===== config.mk =====
export PLATFORM = asap7
export DESIGN_NAME = mips_mc_datapath
export DESIGN_NICKNAME = d
export VERILOG_FILES = /design/src/rtl/mips_mc_datapath.sv
export SDC_FILE = /design/constraint.sdc
export NUM_CORES = 1
export LEC_CHECK = 0
export BUFFER_PORTS_ARGS = -buffer_cell BUFx2_ASAP7_75t_R
export CAP_MARGIN = 20
export CORE_ASPECT_RATIO = 1.2
export CORE_MARGIN = 1
export CORE_UTILIZATION = 64
export CORNER = TC
export DETAILED_ROUTE_END_ITERATION = 16
export GPL_ROUTABILITY_DRIVEN = 0
export GPL_TIMING_DRIVEN = 0
export MAX_ROUTING_LAYER = M5
export PLACE_DENSITY = 0.87
export SLEW_MARGIN = 20
export SYNTH_ARGS = -nofsm -noshare
export SYNTH_HDL_FRONTEND = slang
export SYNTH_SLANG_ARGS = --single-unit

===== constraint.sdc =====
# times in ps, capacitances in fF
create_clock -name clk -period 1920 [get_ports clk]
set_input_delay 384 -clock clk [delete_from_list [all_inputs] [get_ports clk]]
set_output_delay 384 -clock clk [all_outputs]
set_load 3 [all_outputs]

===== src/rtl/mips_mc_datapath.sv =====
// Multi-cycle 16-bit-ISA MIPS datapath: one shared memory port with a stall engine,
// hardwired-zero r0, sign-extended immediates and NUM_OUT output ports.
module mips_mc_datapath #(
  parameter int DATA_W  = 16,
  parameter int NUM_OUT = 2,
  parameter int PC_STEP = 2
) (
  input  logic                        clk,
  input  logic                        rst,
  input  logic                        IorD,
  input  logic                        MemStart,
  input  logic                        MemWE,
  input  logic                        IRWrite,
  input  logic                        PCWrite,
  input  logic                        PCWriteCond,
  input  logic [1:0]                  PCSrc,
  input  logic                        ALUSrcA,
  input  logic [1:0]                  ALUSrcB,
  input  logic [2:0]                  ALUOp,
  input  logic [1:0]                  RegDst,
  input  logic [1:0]                  MemtoReg,
  input  logic                        RegWrite,
  input  logic                        OutEn,
  input  logic [DATA_W-1:0]           in_port,
  input  logic [DATA_W-1:0]           mem_rdata,
  input  logic                        mem_ready,
  output logic                        mem_req,
  output logic                        mem_we,
  output logic [DATA_W-1:0]           mem_addr,
  output logic [DATA_W-1:0]           mem_wdata,
  output logic                        mem_busy,
  output logic                        mem_done,
  output logic [15:0]                 instr,
  output logic                        zero_flag,
  output logic [NUM_OUT*DATA_W-1:0]   out_port,
  output logic [NUM_OUT-1:0]          out_strobe
);
  // Memory handshake: mem_req is a level held from the start edge until the edge
  // that samples mem_ready=1; mem_ready is a one-cycle completion pulse.
  typedef enum logic {MEM_IDLE = 1'b0, MEM_WAIT = 1'b1} mem_state_t;

  mem_state_t        state_q, state_d;
  logic              mem_start, mem_complete, irw_q, stall;
  logic [DATA_W-1:0] pc_q, mdr_q, a_q, b_q, alu_out_q;
  logic [15:0]       ir_q;
  logic [DATA_W-1:0] rf_q [8];
  logic [2:0]        rs, rt, rd, wa;
  logic [DATA_W-1:0] sext, alu_a, alu_b, alu_y, pc_next, wd, rs_val, rt_val;
  logic              pc_we, rf_we, out_we;

  assign rs       = ir_q[11:9];
  assign rt       = ir_q[8:6];
  assign rd       = ir_q[5:3];
  assign sext     = {{(DATA_W-6){ir_q[5]}}, ir_q[5:0]};
  assign instr    = ir_q;
  assign mem_busy = (state_q == MEM_WAIT);
  assign stall    = mem_busy;

  always_ff @(posedge clk) begin
    if (rst) state_q <= MEM_IDLE;
    else     state_q <= state_d;
  end

  always_comb begin
    state_d      = state_q;
    mem_start    = 1'b0;
    mem_complete = 1'b0;
    case (state_q)
      MEM_IDLE: if (MemStart) begin
        state_d   = MEM_WAIT;
        mem_start = 1'b1;
      end
      MEM_WAIT: if (mem_ready) begin
        state_d      = MEM_IDLE;
        mem_complete = 1'b1;
      end
      default: state_d = MEM_IDLE;
    endcase
  end

  always_ff @(posedge clk) begin
    if (rst) begin
      mem_req   <= 1'b0;
      mem_we    <= 1'b0;
      mem_addr  <= '0;
      mem_wdata <= '0;
      mem_done  <= 1'b0;
      irw_q     <= 1'b0;
      mdr_q     <= '0;
      ir_q      <= '0;
    end else begin
      mem_done <= 1'b0;
      if (mem_start) begin
        mem_addr  <= IorD ? alu_out_q : pc_q;
        mem_wdata <= b_q;
        mem_we    <= MemWE;
        irw_q     <= IRWrite;
        mem_req   <= 1'b1;
      end
      if (mem_complete) begin
        mdr_q <= mem_rdata;
        // Only reads may refill IR; a write's returned data is not an instruction.
        if (irw_q && !mem_we) ir_q <= mem_rdata[15:0];
        mem_req  <= 1'b0;
        mem_we   <= 1'b0;
        mem_done <= 1'b1;
      end
    end
  end

  always_comb begin
    alu_a = ALUSrcA ? a_q : pc_q;
    case (ALUSrcB)
      2'b00:   alu_b = b_q;
      2'b01:   alu_b = DATA_W'(PC_STEP);
      2'b10:   alu_b = sext;
      default: alu_b = {sext[DATA_W-2:0], 1'b0};
    endcase
    case (ALUOp)
      3'b000:  alu_y = alu_a + alu_b;
      3'b001:  alu_y = alu_a - alu_b;
      3'b010:  alu_y = alu_a & alu_b;
      3'b011:  alu_y = alu_a | alu_b;
      3'b100:  alu_y = alu_a ^ alu_b;
      3'b101:  alu_y = {{(DATA_W-1){1'b0}}, ($signed(alu_a) < $signed(alu_b))};
      3'b110:  alu_y = alu_a << alu_b[3:0];
      default: alu_y = alu_a >> alu_b[3:0];
    endcase
  end

  assign zero_flag = (alu_y == '0);

  always_comb begin
    case (PCSrc)
      2'b00:   pc_next = alu_y;
      2'b01:   pc_next = alu_out_q;
      2'b10:   pc_next = {pc_q[DATA_W-1:13], ir_q[11:0], 1'b0};
      default: pc_next = a_q;
    endcase
    case (RegDst)
      2'b01:   wa = rd;
      2'b10:   wa = 3'd7;
      default: wa = rt;
    endcase
    case (MemtoReg)
      2'b00:   wd = alu_out_q;
      2'b01:   wd = mdr_q;
      2'b10:   wd = pc_q;
      default: wd = in_port;
    endcase
  end

  assign rs_val = (rs == 3'd0) ? '0 : rf_q[rs];
  assign rt_val = (rt == 3'd0) ? '0 : rf_q[rt];
  assign pc_we  = !stall && (PCWrite || (PCWriteCond && zero_flag));
  assign rf_we  = !stall && RegWrite && (wa != 3'd0);
  assign out_we = !stall && OutEn;

  // A/B/ALUOut, PC, register file and ports all freeze while an access is outstanding.
  always_ff @(posedge clk) begin
    if (rst) begin
      pc_q       <= '0;
      a_q        <= '0;
      b_q        <= '0;
      alu_out_q  <= '0;
      out_port   <= '0;
      out_strobe <= '0;
      for (int i = 0; i < 8; i++) rf_q[i] <= '0;
    end else begin
      out_strobe <= '0;
      if (!stall) begin
        a_q       <= rs_val;
        b_q       <= rt_val;
        alu_out_q <= alu_y;
      end
      if (pc_we) pc_q <= pc_next;
      if (rf_we) rf_q[wa] <= wd;
      for (int k = 0; k < NUM_OUT; k++) begin
        if (out_we && rt == 3'(k)) begin
          out_port[k*DATA_W +: DATA_W] <= a_q;
          out_strobe[k]                <= 1'b1;
        end
      end
    end
  end
endmodule


==> impl_results.md <==
* Status: complete, no violations
* Drt drc at 0
* Die width at 21.08 um
* Share of cells above drive strength 1 at 0.4238
* Unrepaired setup endpoints after global routing: no
* Final HPWL DP at 6673 um
* Routed Antenna Nets at 0
* Most frequent cell after synthesis: DFFHQNx1
* Clock latency on the worst-skew pair at 93 ps
* Final period util at 0.7323
* First-pass GRT wire length at 11,970 um
* First-pass DRT Iterations at 8
* Hold path cells at 1
* Synth cell types at 47
* Largest net degree at the start of global routing at 28
* Top post-synthesis cells by area: DFFHQNx1, OA211x2, OA21x2
* Area of the multi-input gates at 170.2 sq um
* Detailed Route WL at 8345 um
* Number of H-tree levels at 1
* Die height at 24.89 um
* Hold Path Class: reg2reg
* Post-DP Area at 294.4 sq um
* Total of max-cap violations at 0
* Worst Setup SP: ALUSrcB[1]
* Vias/cell at 8.842
* Mapped Cells at 2,377
* CP max FO at 10
* Final Util at 0.6991
* Worst setup SP type: input port
* WP data required at 1536 ps
* Syn avg cell area at 0.1176 sq um
* Area leader, netlist: DFFHQNx1
* Setup Fix Bufs, Post-CTS at 0
* CTS sink cnt at 285
* Syn nets at 2,435
* Pwr dens at 1474 nW/um^2
* Setup CP Type: in2out
* Worst min-delay path endpoint: mem_addr[7]$_SDFFE_PP0P_
* Clk slew on worst S/H paths at 18 ps
* Total GRT Usage at 0.2405
* Sequential share of the synthesized area at 0.2973
* Total gr overflow at 0
* Worst Max-Slew Pin Slew at 104.5 ps
* Ys async rst share at 0
* Num ports at 142
* Worst Reg-to-Reg Cells at 21
* Slew HR at 0.6734
* Fin. max-slew vios at 0
* Mapped Area at 279.5 sq um
* Hold buffers post-CTS at 0
* Reg-to-reg endpoint: pc_q[5]$_SDFFE_PP0P_
* Vias in the first global route at 20,840
* Die area at 524.7 sq um
* Area delta synth->final at 7.819%
* #FFs+latches synth at 285
* FILL cells at 2,205
* Leak at 295.4 nW
* WL/cell at 3.080 um
* I/O Buffers at 137
* Max Root-Sink Buffers at 3
* Initial Utilization at 0.6484
* Final setup viols at 0
* Core Area at 431.1 sq um
* Ys flop type: DFFHQNx1
* Worst Skew at 14.06 ps
* Maximum clock rate at 0.7112 GHz
* Fin. Hold Viols at 0
* Ant. Diodes at 0
* Flop2flop setup slack at 1147 ps
* FF+latch area at 83.11 sq um
* YS warnings at 1
* Total power at 0.0004442 W
* Row cnt at 84
* Minimum clock period at 1406 ps
* Clock root cell: BUFx8
* Peak supply drop at 0.0009245 V
* Vias at 23,954
* Critical Path AT at 1022 ps
* CP Capture Type: primary output
* Post-CTS sizing at 0
* CTS tree: done
* Nets at 2,590
* Synth top area share at 0.2973
* Hold_ws at 57.56 ps
* Worst r2r src: instr[0]$_SDFFE_PP0P_
* TNS Setup at 0 ps
* Synth cell count leaders: DFFHQNx1, INVx1, OA211x2
* Critical hold path startpoint: mem_addr[7]$_SDFFE_PP0P_
* CTS Buf Count at 16
* Design Area, Final at 301.4 sq um
* Initial DRC count at 595
## registers in the layout (all words and copies together), names as in the netlist, named ones only
| name | cells |
|---|---|
| out_strobe | 2 |
| rf_q | 112 |
| mem_busy | 1 |
| mem_req | 1 |
| mem_addr | 16 |
| b_q | 16 |
| a_q | 16 |
| mem_we | 1 |
| instr | 16 |
| mem_done | 1 |
| out_port | 32 |
| mem_wdata | 16 |
| alu_out_q | 16 |
| mdr_q | 16 |
| irw_q | 1 |
| pc_q | 16 |
## worst max-delay path by stage
stage	cells past startpoint	end
finish	21	zero_flag
global placement	21	zero_flag
detailed placement	21	zero_flag
floorplan	19	zero_flag
global route	21	zero_flag
CTS	21	zero_flag
## layout by cell type, fill, tap and decap left out, drive strengths merged, types with 23 or more instances in the layout
cell type / count
OR2: 39
AND3: 46
OA21: 226
BUF: 346
AND2: 134
AO21: 177
AO221: 23
AOI211: 30
NOR2: 66
OR3: 171
DFFHQN: 285
XNOR2: 25
INV: 276
AO22: 23
NAND2: 209
OAI21: 94
OA211: 242
## power breakdown
group          switching [W]  total [W]  internal (W)  leakage [nW]
sequential        0.00000839   0.000196      0.000188          63.1
combinational      0.0000623   0.000113     0.0000510           222
clock              0.0000652   0.000135     0.0000693          10.4
total               0.000136   0.000444      0.000308           295
## area by class of cell
type	instances	area share
Buffer	187	0.04712
Tap cell	168	0.01625
Inverter	272	0.03981
Clock buffer	22	0.02017
Clock inverter	5	0.002951
Sequential cell	285	0.2757
Timing Repair Buffer	137	0.03314
Multi-Input combinational cell	1633	0.5648
## through the flow
| step | setup slack [ps] | std cells |
|---|---|---|
| 2_1_floorplan | 614.6 | 2377 |
| 3_3_place_gp | 534.4 | 2682 |
| 3_5_place_dp | 527.9 | 2682 |
| 4_1_cts | 527.1 | 2709 |
| 5_1_grt | 507.1 | 2709 |
| 6_report | 513.9 | 2709 |
## critical path, cell delays in order
cell and delay (ps):
BUFx2 18, BUFx6f 23, NOR2x2 20, AND2x4 25, AOI21x1 18, INVx2 12
BUFx2 34, BUFx2 43, FAx1 38, INVx1 23, FAx1 42, OA31x2 39
OA21x2 24, OR2x2 20, XNOR2x2 33, AO221x1 41, OR5x1 46, OR5x1 45
OR4x1 47, NOR2x1 14, BUFx2 24
## layer usage
layer,vias up,GRT usage,routed length (um)
M1,8594,-,-
M4,381,0.04492,1250
M3,2483,0.4137,4323
M6,0,-,0
M5,0,0.05623,434
M7,-,-,0
M2,12496,0.3764,2335
## kinds of logic after synthesis
| family | synth area share |
|---|---|
| buf+inv | 0.09373 |
| fa+ha+maj | 0.01205 |
| xor+xnor | 0.01549 |
| compound gates | 0.3596 |
| simple gates | 0.2219 |
| flops | 0.2973 |
Note: power is estimated with default switching activity, not from simulation.
